<file path="src/rtl/dmem_arb_pkg.sv">
// Shared types and constants for the data-RAM port arbiter.
// The owner encoding records which master the RAM served in the previous cycle.
package dmem_arb_pkg;

    typedef enum logic [1:0] {
        OWN_NONE,
        OWN_CPU,
        OWN_IO_RD,
        OWN_IO_WR
    } owner_t;

    localparam int unsigned STARVE_CW = 4;

endpackage

</file>
<file path="src/rtl/dmem_arb_starve_ctr.sv">
// IO starvation guard: counts cycles the IO master waits behind the CPU, and
// raises force_io once the count reaches STARVE_MAX.
module dmem_arb_starve_ctr
    import dmem_arb_pkg::*;
#(
    parameter int unsigned STARVE_MAX = 4
) (
    input  logic clock,
    input  logic reset,
    input  logic cpu_req,
    input  logic io_req,
    input  logic io_gnt,
    output logic force_io
);

    localparam logic [STARVE_CW-1:0] MAX_CNT = STARVE_CW'(STARVE_MAX);

    logic [STARVE_CW-1:0] count;

    always_ff @(posedge clock) begin
        if (reset || io_gnt || !io_req) begin
            count <= '0;
        end else if (cpu_req && (count != '1)) begin
            count <= count + 1'b1;
        end
    end

    assign force_io = (count == MAX_CNT);

endmodule

</file>
<file path="src/rtl/dmem_port_arbiter.sv">
// Shares the single-port data RAM between the MEM stage (CPU, priority) and an
// IO/debug master. Define DMEM_ARB_STARVE_GUARD_EN to bound IO starvation.
module dmem_port_arbiter
    import dmem_arb_pkg::*;
#(
    parameter int unsigned ADDR_W     = 32,
    parameter int unsigned DATA_W     = 32,
    parameter int unsigned STARVE_MAX = 4
) (
    input  logic              clock,
    input  logic              reset,
    input  logic              cpu_req,
    input  logic              cpu_we,
    input  logic [ADDR_W-1:0] cpu_addr,
    input  logic [DATA_W-1:0] cpu_wdata,
    output logic [DATA_W-1:0] cpu_rdata,
    output logic              cpu_stall,
    input  logic              io_req,
    input  logic              io_we,
    input  logic [ADDR_W-1:0] io_addr,
    input  logic [DATA_W-1:0] io_wdata,
    output logic              io_gnt,
    output logic              io_rvalid,
    output logic [DATA_W-1:0] io_rdata,
    output logic              mem_en,
    output logic              mem_we,
    output logic [ADDR_W-3:0] mem_addr,
    output logic [DATA_W-1:0] mem_wdata,
    input  logic [DATA_W-1:0] mem_rdata
);

    if (STARVE_MAX < 1 || STARVE_MAX > 15) begin : g_bad_starve_max
        $error("dmem_port_arbiter: STARVE_MAX must be in 1..15");
    end

    owner_t            owner_q;
    owner_t            owner_next;
    logic              cpu_grant;
    logic              io_grant;
    logic              force_io;
    logic              cpu_route;
    logic              io_route;
    logic [DATA_W-1:0] cpu_rdata_q;
    logic [DATA_W-1:0] io_rdata_q;

    // Word access only: the byte offset is deliberately dropped.
    logic unused_addr_lsbs;
    assign unused_addr_lsbs = ^{cpu_addr[1:0], io_addr[1:0]};

`ifdef DMEM_ARB_STARVE_GUARD_EN
    dmem_arb_starve_ctr #(
        .STARVE_MAX(STARVE_MAX)
    ) u_starve_ctr (
        .clock   (clock),
        .reset   (reset),
        .cpu_req (cpu_req),
        .io_req  (io_req),
        .io_gnt  (io_grant),
        .force_io(force_io)
    );
`else
    assign force_io = 1'b0;
`endif

    always_comb begin
        io_grant   = !reset && io_req && (!cpu_req || force_io);
        cpu_grant  = !reset && cpu_req && !io_grant;
        mem_en     = 1'b0;
        mem_we     = 1'b0;
        mem_addr   = '0;
        mem_wdata  = '0;
        owner_next = OWN_NONE;
        if (cpu_grant) begin
            mem_en     = 1'b1;
            mem_we     = cpu_we;
            mem_addr   = cpu_addr[ADDR_W-1:2];
            mem_wdata  = cpu_wdata;
            owner_next = OWN_CPU;
        end else if (io_grant) begin
            mem_en     = 1'b1;
            mem_we     = io_we;
            mem_addr   = io_addr[ADDR_W-1:2];
            mem_wdata  = io_wdata;
            owner_next = io_we ? OWN_IO_WR : OWN_IO_RD;
        end
    end

    always_ff @(posedge clock) begin
        if (reset) begin
            owner_q     <= OWN_NONE;
            cpu_rdata_q <= '0;
            io_rdata_q  <= '0;
        end else begin
            owner_q <= owner_next;
            if (cpu_route) cpu_rdata_q <= mem_rdata;
            if (io_route)  io_rdata_q  <= mem_rdata;
        end
    end

    // Reset masks the routing so an outstanding IO read never reports rvalid.
    assign cpu_route = !reset && (owner_q == OWN_CPU);
    assign io_route  = !reset && (owner_q == OWN_IO_RD);

    assign cpu_rdata = cpu_route ? mem_rdata : cpu_rdata_q;
    assign io_rdata  = io_route  ? mem_rdata : io_rdata_q;
    assign io_rvalid = io_route;
    assign io_gnt    = io_grant;
    assign cpu_stall = !reset && cpu_req && !cpu_grant;

endmodule

</file>
<file path="config.mk">
export PLATFORM = ihp-sg13g2
export DESIGN_NAME = dmem_port_arbiter
export DESIGN_NICKNAME = d
export VERILOG_FILES = /design/src/rtl/dmem_arb_pkg.sv /design/src/rtl/dmem_arb_starve_ctr.sv /design/src/rtl/dmem_port_arbiter.sv
export SDC_FILE = /design/constraint.sdc
export NUM_CORES = 1
export LEC_CHECK = 0
export BUFFER_PORTS_ARGS = -buffer_cell sg13g2_buf_2
export CAP_MARGIN = 20
export CORE_ASPECT_RATIO = 0.6
export CORE_UTILIZATION = 43
export CTS_BUF_LIST = sg13g2_buf_4 sg13g2_buf_8
export DETAILED_ROUTE_END_ITERATION = 8
export PLACE_DENSITY = 0.8
export SLEW_MARGIN = 20
export SYNTH_ARGS = -nofsm -noshare
export SYNTH_HDL_FRONTEND = slang
export SYNTH_SLANG_ARGS = --single-unit
</file>
<file path="constraint.sdc">
create_clock -name clock -period 1.4 [get_ports clock]
set_input_delay 0.42 -clock clock [delete_from_list [all_inputs] [get_ports clock]]
set_output_delay 0.42 -clock clock [all_outputs]
set_load 0.02 [all_outputs]
</file>
## Yosys cells after proc, flatten, opt, wreduce, memory -nomap -nowiden

Cells that the tools add are included.

| word-level totals | value |
|---|---|
| bits in registers | 66 |
| memories | 0 |
| ROM bits | 0 |
| memory bits (writable) | 0 |
| input port bits | 166 |
| bits in latches | 0 |

| cells by class | value |
|---|---|
| equality and inequality tests | 2 |
| divide/modulo/power cells | 0 |
| multiplexer cells | 13 |
| $mul | 0 |
| magnitude comparators | 0 |
| bitwise gates (word level) | 1 |
| reduce and logical (&&, ||, !) cells | 12 |
| add/subtract/negate cells | 0 |
| shift operators | 0 |

Operators by type and width:

| kind | count |
|---|---|
| $mux W32 | 4 |
| $mux W30 | 2 |
| $logic_and A1 B1 Y1 | 7 |
| $mux W1 | 7 |
| $logic_not A1 Y1 | 4 |
| $reduce_or A3 Y1 | 1 |
| $eq A2 B1 Y1 const B | 1 |
| $eq A2 B2 Y1 const B | 1 |
| $not A1 Y1 | 1 |

## Longest topological paths before layout

Gate-level depths: netlist (run 1).

| logic depth | value |
|---|---|
| word-level depth | 7 |
| mapped depth | 6 |
| depth with buffers taken out | 3 |

## Worst setup path after synthesis (run 1)

Ideal clock, no wire load.

| path | value |
|---|---|
| kind | input-to-output |
| start point | input port reset |
| end point | output port io_rdata[22] |
| data arrival time | 0.991 ns |
| buffers on the path | 3 |
| stages on the path | 5 |
| required time | 0.980 ns |
| slack | -0.011 ns |
| cells stage by stage | buf_2 -> nor2_1 -> buf_4 -> buf_8 -> mux2_1 |

| between the ends | value |
|---|---|
| cells in the longest elaborated chain, start to end | 3 |

Ends and longest elaborated chain:

| item | line | source |
|---|---|---|
| from (decl) | dmem_port_arbiter.sv:11 | `input logic reset,` |
| $logic_not A1 Y1 | dmem_port_arbiter.sv:102 | `assign io_route = !reset && (owner_q == OWN_IO_RD);` |
| $logic_and A1 B1 Y1 | dmem_port_arbiter.sv:102 |  |
| via io_rvalid | dmem_port_arbiter.sv:23 | `output logic io_rvalid,` |
| $mux W32 | n/a |  |
| to (decl) | dmem_port_arbiter.sv:24 | `output logic [DATA_W-1:0] io_rdata,` |

The timed path passes the listed nets, and every way through them passes these cells.

## Final worst setup path (run 1)

| path | value |
|---|---|
| start point | register owner_q[0] |
| end point | output port io_rdata[9] |

| between the ends | value |
|---|---|
| cells in the longest elaborated chain, start to end | 3 |

Ends and longest elaborated chain:

| item | line | source |
|---|---|---|
| from (decl) | dmem_port_arbiter.sv:36 | `owner_t owner_q;` |
| from (signal assigned) | dmem_port_arbiter.sv:94 | `owner_q <= owner_next;` |
| $eq A2 B2 Y1 | dmem_port_arbiter.sv:102 |  |
| $logic_and A1 B1 Y1 | dmem_port_arbiter.sv:102 |  |
| $mux W32 | n/a |  |

No other way between the ends.

==> impl_metrics.toml, run 1 <==
[run_status]
status = "finished with violations"
violations = "fanout limit, setup timing"

[worst_setup_path]
cpPeakStageDelay_ns = 0.19
slowest_stage = "dfrbpq_2"
worst-setup-path-type = "reg -> out"
arrival_ns = 1.12
worst_setup_path_start_kind = "flop"
path_common_cell = "buf_8"
path_cells = "nand2b_2 > nor2_2 > buf_8 > buf_16 > mux2_1 > buf_8"
critPathRequiredTime_ns = 0.98
path_max_fanout = 7
cp-end-kind = "primary output"

[yosys]
ys_ff_latch = 66
ys_seq_area_frac = 0.390
synth.avg_cell_area_um2 = 14.2
postSynthCellCount = 585
yosysWarnings = 1
ys_types = 18
syn_area_mm2 = 0.00830

[layout]
final_util = 0.775
syn_to_final_growth_pct = 77.0
layout_commonest_cell = "buf_2"
drive_gt1_frac = 0.444
finalNetCount = 1194
layout_common_cells = "buf_2 (270), nand2_1 (129), buf_8 (85)"
fin_area_mm2 = 0.0147
diodes = 0
instances_no_fill = 1040

[timing]
maxSlewHeadroom = 0.797
fin_ws_ns = -0.137
drv_fanout = 1
hold_viol = 0
final.period_utilization = 1.10
slew_viol_final = 0
period_needed_ns = 1.54
worst_pin_slew_ns = 0.509
fin_skew_ns = 0.00694
max_freq_ghz = 0.651
rsz0062_at_grt = "yes"
setup_viol = 68

[clock_tree]
path_clk_slew_ns = 0.03
clk_path_buf_depth = 2
cts.sinks = 66
root_buffer = "buf_8"
insertion_delay_ns = 0.23
cts_max_level = 4
cts_tree = "done"
numCtsBuffers = 17

[placed_design]
routabilityCongestion = 0.580
portBuffers = 291
placed_area_mm2 = 0.0122
place_inst = 992
hpwl_um = 22900

[floorplanning]
core_area_mm2 = 0.0189
taps = 0
die_y_um = 143
initial_utilization = 0.438
num_io_pins = 297
rows = 28
die_w_um = 214
dieArea_mm2 = 0.0306

[routing]
wirelength_um = 29100
wl_per_cell_um = 28.0
drc_errors = 0
drt_first_pass_iters = 5
ant_nets = 0
dr.first_iter.drc_count = 423
num_vias = 5707
vias_per_cell = 5.49

[global_route]
antenna_found_initial = 0
overflow = 0
grt_pass1_wl_um = 41000
grt_max_degree = 17
grt_busiest_layer = "Metal2"
use_metal3 = 0.169
grt_pass1_vias = 5674
use_metal2 = 0.325
grtUsagemetal4 = 0.00565
grtUsageTotal = 0.120

[power_and_ir_drop]
power.density_mw_per_mm2 = 373
peakVddDrop_v = 0.00618
finalPower_mw = 5.48
leakagePower_nw = 424

[hold_path]
hold_path.class = "reg -> reg"

[run]
max-cap-violations = 0
Yosys cell counts:
master    number  area (um2)
a21oi_1       67         608
buf_1         39         283
inv_1          2        10.9
nor2_2         1        10.9
buf_4          2        29.0
mux2_1        64        1160
a22oi_1       62         673
buf_2         13         118
dfrbpq_1      66        3230
nor3_1         1        9.07
nand3_1        1        9.07
nor2_1        64         464
buf_8          6         142
nand2b_1       2        18.1
tielo          1        7.26
tiehi          1        7.26
nand2_1      129         936
nor2b_1       64         581
worst paths after layout:
kind / cells past startpoint / startpoint / slack (ns) / endpoint
min: 2 / cpu_rdata_q[1]$_SDFF_PP0_ / 0.30 / cpu_rdata_q[1]$_SDFF_PP0_
max reg2reg: 12 / owner_q[1]$_SDFF_PP0_ / 0.09 / cpu_rdata_q[23]$_SDFF_PP0_
min reg2reg: 2 / cpu_rdata_q[1]$_SDFF_PP0_ / 0.30 / cpu_rdata_q[1]$_SDFF_PP0_
max: 6 / owner_q[0]$_SDFF_PP0_ / -0.14 / io_rdata[9]
sequential cells by signal, summed over array words and instances (netlist names):
signal and count:
cpu_rdata_q 32, owner_q 2, io_rdata_q 32
critical path, delay by kind of cell, from the launching register on:
| kind | cells | cell delay (ns) |
|---|---|---|
| buffers and inverters | 3 | 0.29 |
| DFF | 1 | 0.19 |
| and+or+nand+nor | 2 | 0.24 |
| muxes | 1 | 0.18 |
cell families (layout without fill, tap and decap cells):
family | Yosys count | after routing | share of synthesized area
AO/OA/AOI/OAI | 129 | 129 | 0.154
AND/OR/NAND/NOR | 262 | 262 | 0.244
multiplexers | 64 | 64 | 0.140
flip-flops | 66 | 66 | 0.390
other | 2 | 67 | 0.00175
buffers and inverters | 62 | 452 | 0.0702
final cells by class:
cell class / instances / area, um2
Timing Repair Buffer: 419 / 5780
Fill cell: 825 / 4260
Multi-Input combinational cell: 455 / 4700
Sequential cell: 66 / 3240
Clock inverter: 14 / 76.2
Inverter: 2 / 10.9
Clock buffer: 17 / 401
Tie cell: 67 / 486
power breakdown:
part	internal, mW	total, mW	switching, mW
clock network	0.912	1.48	0.573
registers	2.65	2.67	0.0264
logic	0.737	1.32	0.586
total	4.30	5.48	1.19
through the flow:
step | setup slack, ns | hold slack, ns | setup TNS, ns
final | -0.137 | 0.299 | -7.54
after global routing | -0.210 | 0.316 | -13.21
after CTS | -0.131 | 0.299 | -6.79
after detailed placement | -0.147 | 0.292 | -11.24
after global placement | -0.124 | 0.285 | -10.08
after floorplan | 0.0118 | 0.277 | 0
layer usage:
layer	vias up	routed length, um	part of all wire
Metal5	-	0	0
Metal4	0	1550	0.053
Metal3	197	11100	0.38
Metal2	2639	16500	0.57
Metal1	2871	-	-
repair_timing:
item | CTS | global route
setup endpoints to repair | 127 | 135
hold buffers | 0 | 0
gates resized for setup | 66 | 139
setup buffers | 10 | 8
pin swaps | 9 | 69
hold endpoints to repair | 0 | 0
(Power assumes the default switching activity.)
==> run 2, diff against run 1 <==
CORE_UTILIZATION = 42   (was 43)
CTS_BUF_LIST = default   (was sg13g2_buf_4 sg13g2_buf_8)
PLACE_DENSITY = 0.78   (was 0.8)
RECOVER_POWER = 100   (was default)
==> run 2 against run 1 <==
  * The run still ends with fanout limit, setup timing unresolved
  * Final area is 1.8% higher
  * Hold slack better by 0.0036 ns
  * Clock power is 65% higher
  * Flip-flop and latch count stayed put
  * Combinational power hardly changed
  * Largest cell class unchanged
==> impl_metrics.toml, run 2 (synthesis results as in run 1) <==
[run_status]
status = "finished with violations"
violations = "fanout limit, setup timing"

[layout]
layout_common_cells = "buf_2 (256), nand2_1 (128), buf_8 (85)"
layout_commonest_cell = "buf_2"
finalNetCount = 1189
diodes = 0
syn_to_final_growth_pct = 80.2
drive_gt1_frac = 0.433
instances_no_fill = 1035
top_regs = "cpu_rdata_q: 32 flops, io_rdata_q: 32 flops, owner_q: 2 flops"
fillerInstances = 758

[routing]
dr.first_iter.drc_count = 340
drc_errors = 0
wirelength_um = 29500
ant_nets = 0
vias_per_cell = 5.50
drt_first_pass_iters = 4
wl_per_cell_um = 28.5
num_vias = 5696

[hold_path]
hold_path.class = "reg -> reg"
holdPathStages = 2

[timing]
max_freq_ghz = 0.613
period_needed_ns = 1.63
final.period_utilization = 1.16
setup_viol = 70
rsz0062_at_grt = "yes"
holdWs_ns = 0.302
hold_viol = 0
maxSlewHeadroom = 0.920
fin_ws_ns = -0.231
worst_pin_slew_ns = 0.201
drv_fanout = 1
fin_skew_ns = 0.00388
slew_viol_final = 0

[global_route]
antenna_found_initial = 0
overflow = 0
grt_max_degree = 17
grt_pass1_wl_um = 40700
grtUsageTotal = 0.115
grt_pass1_vias = 5782

[worst_setup_path]
cp-end-kind = "primary output"
arrival_ns = 1.21
rr_worst_depth = 11
worst-setup-path-type = "reg -> out"
critPathRequiredTime_ns = 0.98
worst_setup_path_start_kind = "flop"
slowest_stage = "dfrbpq_2"
path_max_fanout = 8
cpPeakStageDelay_ns = 0.19
path_cells = "nand2b_1 > nor2_2 > buf_8 > buf_16 > mux2_1 > buf_2"

[placed_design]
place_ws_ns = -0.150
routabilityCongestion = 0.591
place_inst = 982
portBuffers = 291
hpwl_um = 21800

[clock_tree]
insertion_delay_ns = 0.29
cts_tree = "done"
clk_path_buf_depth = 2
path_clk_slew_ns = 0.03
postCtsHoldBufs = 0
root_buffer = "buf_8"
cts.sinks = 66
numCtsBuffers = 17
cts_max_level = 4

[power_and_ir_drop]
pwr-share-seq = 0.416
leakagePower_nw = 444
p_clk_frac = 0.379
power.density_mw_per_mm2 = 431
combPwrFrac = 0.205
switching_share = 0.206
peakVddDrop_v = 0.00613
netSwitchingPower_mw = 1.33
p_int_mw = 5.12
finalPower_mw = 6.44

[run]
max-cap-violations = 0

[floorplanning]
initial_utilization = 0.433
dieArea_mm2 = 0.0312
die_w_um = 217
rows = 28
taps = 0
die_y_um = 144
num_io_pins = 297
core_area_mm2 = 0.0192
==> run 2: cell count changes in the layout (fill, tap and decap cells not counted), sizes merged <==
cell / previous run / this run
buf: 436 / 431
==> run 2: final cells by class <==
type | count | area [um2] | share of cell area
clock inverter | 14 | 76.2 | 0.00509
multi-input combinational | 455 | 4680 | 0.313
clock buffer | 17 | 749 | 0.0501
timing repair buffer | 414 | 5720 | 0.383
tie | 67 | 486 | 0.0325
sequential | 66 | 3240 | 0.216
inverter | 2 | 10.9 | 0.000728
==> run 2: per-layer routing <==
metal / wire length [um] / part of all wire / track usage
Metal5: 0 / 0 / 0
Metal4: 953 / 0.032 / 0
Metal3: 11800 / 0.40 / 0.175
Metal2: 16800 / 0.57 / 0.304
==> run 2: power groups by stage <==
stage / combinational, mW / sequential [mW] / clock (mW)
finish: 1.32 / 2.68 / 2.44
floorplan: 0.513 / 2.68 / 0
global route: 1.40 / 2.68 / 2.55
CTS: 1.11 / 2.68 / 2.46
global placement: 0.973 / 2.69 / 0
detailed placement: 0.985 / 2.70 / 0
==> run 2: critical path, delay by kind of cell (launching register included) <==
family	cells	cell delay, ns
buf+inv	3	0.32
flops	1	0.19
mux	1	0.17
simple gates	2	0.24
==> run 2: what timing repair did <==
item | CTS | global route
setup buffers | 15 | 7
endpoints found under the setup margin | 129 | 135
pin swaps | 9 | 67
resized for setup | 80 | 129
==> run 2: through the flow <==
stage / instance area, um2 / setup TNS [ns] / util
after floorplan: 8810 / 0 / -
after global placement: 12000 / -9.90 / 0.628
after detailed placement: 12000 / -10.80 / 0.628
after CTS: 13800 / -11.25 / 0.720
after global routing: 15000 / -17.40 / 0.781
final: 15000 / -11.97 / 0.781
==> run 2: final timing paths <==
kind                               endpoint  slack (ns)                      start
setup / recovery              cpu_rdata[28]       -0.23      owner_q[1]$_SDFF_PP0_
hold / removal    cpu_rdata_q[7]$_SDFF_PP0_        0.30  cpu_rdata_q[7]$_SDFF_PP0_
setup reg to reg  io_rdata_q[27]$_SDFF_PP0_        0.09      owner_q[0]$_SDFF_PP0_
hold reg to reg   cpu_rdata_q[7]$_SDFF_PP0_        0.30  cpu_rdata_q[7]$_SDFF_PP0_
==> run 3, diff against run 2 <==
ABC_AREA = 1   (was default)
PLACE_DENSITY = 0.79   (was 0.78)
==> run 3 against run 2 <==
  * The flow now stops in 5_1_grt
  * Synthesized area is 4.7% lower
  * Synthesized cell count is 19% higher
==> impl_metrics.toml, run 3 <==
[run_status]
status = "aborted with a tool error"
stop_stage = "5_1_grt"
tool.error = "[ERROR DPL-0033] detailed placement checks failed during check placement."

[floorplanning]
num_io_pins = 297
rows = 27
die_w_um = 212
initial_utilization = 0.439
die_y_um = 141

[clock_tree]
numCtsBuffers = 17
postCtsHoldBufs = 0
clk_path_buf_depth = 2
root_buffer = "buf_8"
cts.sinks = 66
cts_max_level = 4

[yosys]
synth_xor_area_frac = 0
ys_types = 15
synth_most_common_cell = "inv_1"
synth_ff_type = "dfrbpq_1"
synth_compound_area_frac = 0.0722
yosysWarnings = 1
synth.avg_cell_area_um2 = 11.3
ys_ff_latch = 66
synth_top_cell_area_share = 0.408
ys_seq_area_frac = 0.408
postSynthCellCount = 699
synth-simple-area-share = 0.331
synth_top_area_cell = "dfrbpq_1"
muxShareOfSynthArea = 0
syn_area_mm2 = 0.00792
synth_comb_area_leader = "simple AND/OR/NAND/NOR gates"
yosys-top-cells-area = "dfrbpq_1 (41%), nand2_1 (15%), inv_1 (14%), nand3_1 (7.6%), o21ai_1 (7.2%)"
synth_common_cells = "inv_1 (198), nand2_1 (161), dfrbpq_1 (66), nand3_1 (66), o21ai_1 (63)"

[placed_design]
hpwl_um = 21000
routabilityCongestion = 0.634
portBuffers = 291
placed_area_mm2 = 0.0120

[global_route]
antenna_found_initial = 0
grt_max_degree = 17

[timing]
crit_endpoint = "io_rdata[15]"
endpoint_type = "primary output"
run 3: repair_timing:
action,4_1_cts
gates resized for setup,302
pin swaps,43
setup endpoints to repair,130
setup buffers,238
run 3: stage by stage:
stage	TNS, ns	setup slack [ns]	cells
2_1_floorplan	-0.0225	-0.00563	764
3_3_place_gp	-19.13	-0.200	1156
3_5_place_dp	-27.43	-0.504	1160
4_1_cts	-18.02	-0.177	1429
run 3: kinds of logic after synthesis:
family / Yosys count
AND/OR/NAND/NOR: 327
buffers and inverters: 241
flip-flops: 66
AO/OA/AOI/OAI: 63
other: 2
==> run 4, diff against run 3 <==
CORE_ASPECT_RATIO = default   (was 0.6)
CORE_UTILIZATION = 40   (was 42)
PLACE_DENSITY = default   (was 0.79)
PLACE_DENSITY_LB_ADDON = 0.15   (was default)
clock period = 1.82 ns   (was 1.4 ns; I/O delays follow)
==> run 4 against run 3 <==
  * The flow now finishes, with violations (fanout limit, setup timing)
  * Synthesized area is the same
  * Synthesized cell count is the same
==> impl_metrics.toml, run 4 <==
[run_status]
status = "finished with violations"
violations = "fanout limit, setup timing"

[clock_tree]
path_clk_slew_ns = 0.03
cts_tree = "done"
insertion_delay_ns = 0.29
cts_max_level = 4
clk_path_buf_depth = 2
root_buffer = "buf_8"
numCtsBuffers = 17
postCtsHoldBufs = 0
cts.sinks = 66

[routing]
drc_errors = 0
wl_per_cell_um = 21.3
dr.first_iter.drc_count = 221
wirelength_um = 25300
num_vias = 5323
ant_nets = 0
drt_first_pass_iters = 4
vias_per_cell = 4.48

[layout]
drive_gt1_frac = 0.408
top_regs = "cpu_rdata_q: 32 flops, io_rdata_q: 32 flops, owner_q: 2 flops"
layout_common_cells = "buf_2 (252), inv_1 (153), nand2_1 (105)"
layout_commonest_cell = "buf_2"
finalNetCount = 1341
syn_to_final_growth_pct = 80.9
final_util = 0.751
diodes = 0

[global_route]
grt_pass1_wl_um = 36200
grtUsageTotal = 0.105
grt_pass1_vias = 5289
grt_max_degree = 17
antenna_found_initial = 0
overflow = 0

[yosys]
synth_ff_type = "dfrbpq_1"
muxShareOfSynthArea = 0
yosysWarnings = 1
ys_ff_latch = 66
synth-simple-area-share = 0.331
synth_xor_area_frac = 0
ys_types = 15
synth_most_common_cell = "inv_1"
synth.avg_cell_area_um2 = 11.3
postSynthCellCount = 699
synth_top_area_cell = "dfrbpq_1"
ys_seq_area_frac = 0.408
synth_compound_area_frac = 0.0722
syn_area_mm2 = 0.00792
synth_comb_area_leader = "simple AND/OR/NAND/NOR gates"
yosys-top-cells-area = "dfrbpq_1 (41%), nand2_1 (15%), inv_1 (14%), nand3_1 (7.6%), o21ai_1 (7.2%)"
synth_top_cell_area_share = 0.408
synth_common_cells = "inv_1 (198), nand2_1 (161), dfrbpq_1 (66), nand3_1 (66), o21ai_1 (63)"

[timing]
setup_viol = 1
final.period_utilization = 1.00
worst_pin_slew_ns = 0.194
period_needed_ns = 1.82
slew_viol_final = 0
rsz0062_at_grt = "yes"
drv_fanout = 1
fin_skew_ns = 0.00648
hold_viol = 0
holdWs_ns = 0.350
maxSlewHeadroom = 0.923
fin_ws_ns = -0.00209
max_freq_ghz = 0.549

[floorplanning]
die_y_um = 176
num_io_pins = 297
taps = 0
core_area_mm2 = 0.0191
initial_utilization = 0.415
dieArea_mm2 = 0.0309
die_w_um = 176
rows = 36

[run]
max-cap-violations = 0

[placed_design]
hpwl_um = 20500
portBuffers = 291
routabilityCongestion = 0.657

[worst_setup_path]
rr_worst_depth = 10
path_max_fanout = 8
cp-end-kind = "primary output"
worst_setup_path_start_kind = "input port"
arrival_ns = 1.28
worst-setup-path-type = "in -> out"
critPathRequiredTime_ns = 1.27

[power_and_ir_drop]
power.density_mw_per_mm2 = 344
leakagePower_nw = 437
finalPower_mw = 4.92
peakVddDrop_v = 0.00613

[hold_path]
holdPathStages = 4
hold_path.class = "reg -> reg"
==> run 4: timing repair <==
item,4_1_cts,5_1_grt
setup buffers,6,12
gates cloned,0,0
pin swaps,4,6
gates resized for setup,50,167
endpoints found under the setup margin,85,122
==> run 4: metal layers <==
layer   global-route usage  vias to the layer above  wire length [um]
Metal1                   -                     2966                 -
Metal2               0.267                     2276             14000
Metal3               0.163                       81             10600
Metal4                   0                        0               705
Metal5                   0                        -                 0
==> run 4: cells by family (layout without fill, tap and decap cells) <==
group                  count (synthesis)  after routing
DFF                                   66             66
AOI/OAI and AO/OA                     63             63
and+or+nand+nor                      327            327
other                                  2             67
buffers and inverters                241            664
==> run 4: through the flow <==
stage,std cells,TNS [ns],instance area (um2),worst slack [ns]
floorplan,764,0,8390,0.0738
detailed placement,1139,-3.61,11900,-0.152
finish,1187,-0.00209,14300,-0.00209
CTS,1176,-0.0429,13100,-0.0130
global placement,1136,-0.508,11900,-0.0473
global route,1187,-0.317,14300,-0.0510
==> run 4: worst paths after layout <==
kind / end / start / slack (ns)
worst max register to register: io_rdata_q[16]$_SDFF_PP0_ / owner_q[0]$_SDFF_PP0_ / 0.75
worst min-delay path: io_rdata_q[12]$_SDFF_PP0_ / io_rdata_q[12]$_SDFF_PP0_ / 0.35
worst min register to register: io_rdata_q[12]$_SDFF_PP0_ / io_rdata_q[12]$_SDFF_PP0_ / 0.35
worst max-delay path: io_rdata[0] / reset / -0.002
==> run 4: area by class of cell <==
cell class	instances	area, um2
timing repair buffer	435	5170
fill	912	4760
multi-input combinational	390	3400
sequential	66	3240
inverter	198	1210
clock buffer	17	749
tie	67	486
clock inverter	14	76.2
==> run 4: critical path, stage by stage <==
cell and delay (ns):
buf_16 0.06, inv_8 0.02, nand3_1 0.10, buf_8 0.11
buf_8 0.07, buf_4 0.09, nand2_1 0.05, nand2_1 0.09
inv_2 0.05, buf_8 0.08
==> run 4: report_power, final <==
part           internal (mW)  switching [mW]
clock                   1.34           0.559
combinational          0.506           0.467
sequential              2.04          0.0105
total                   3.89            1.04
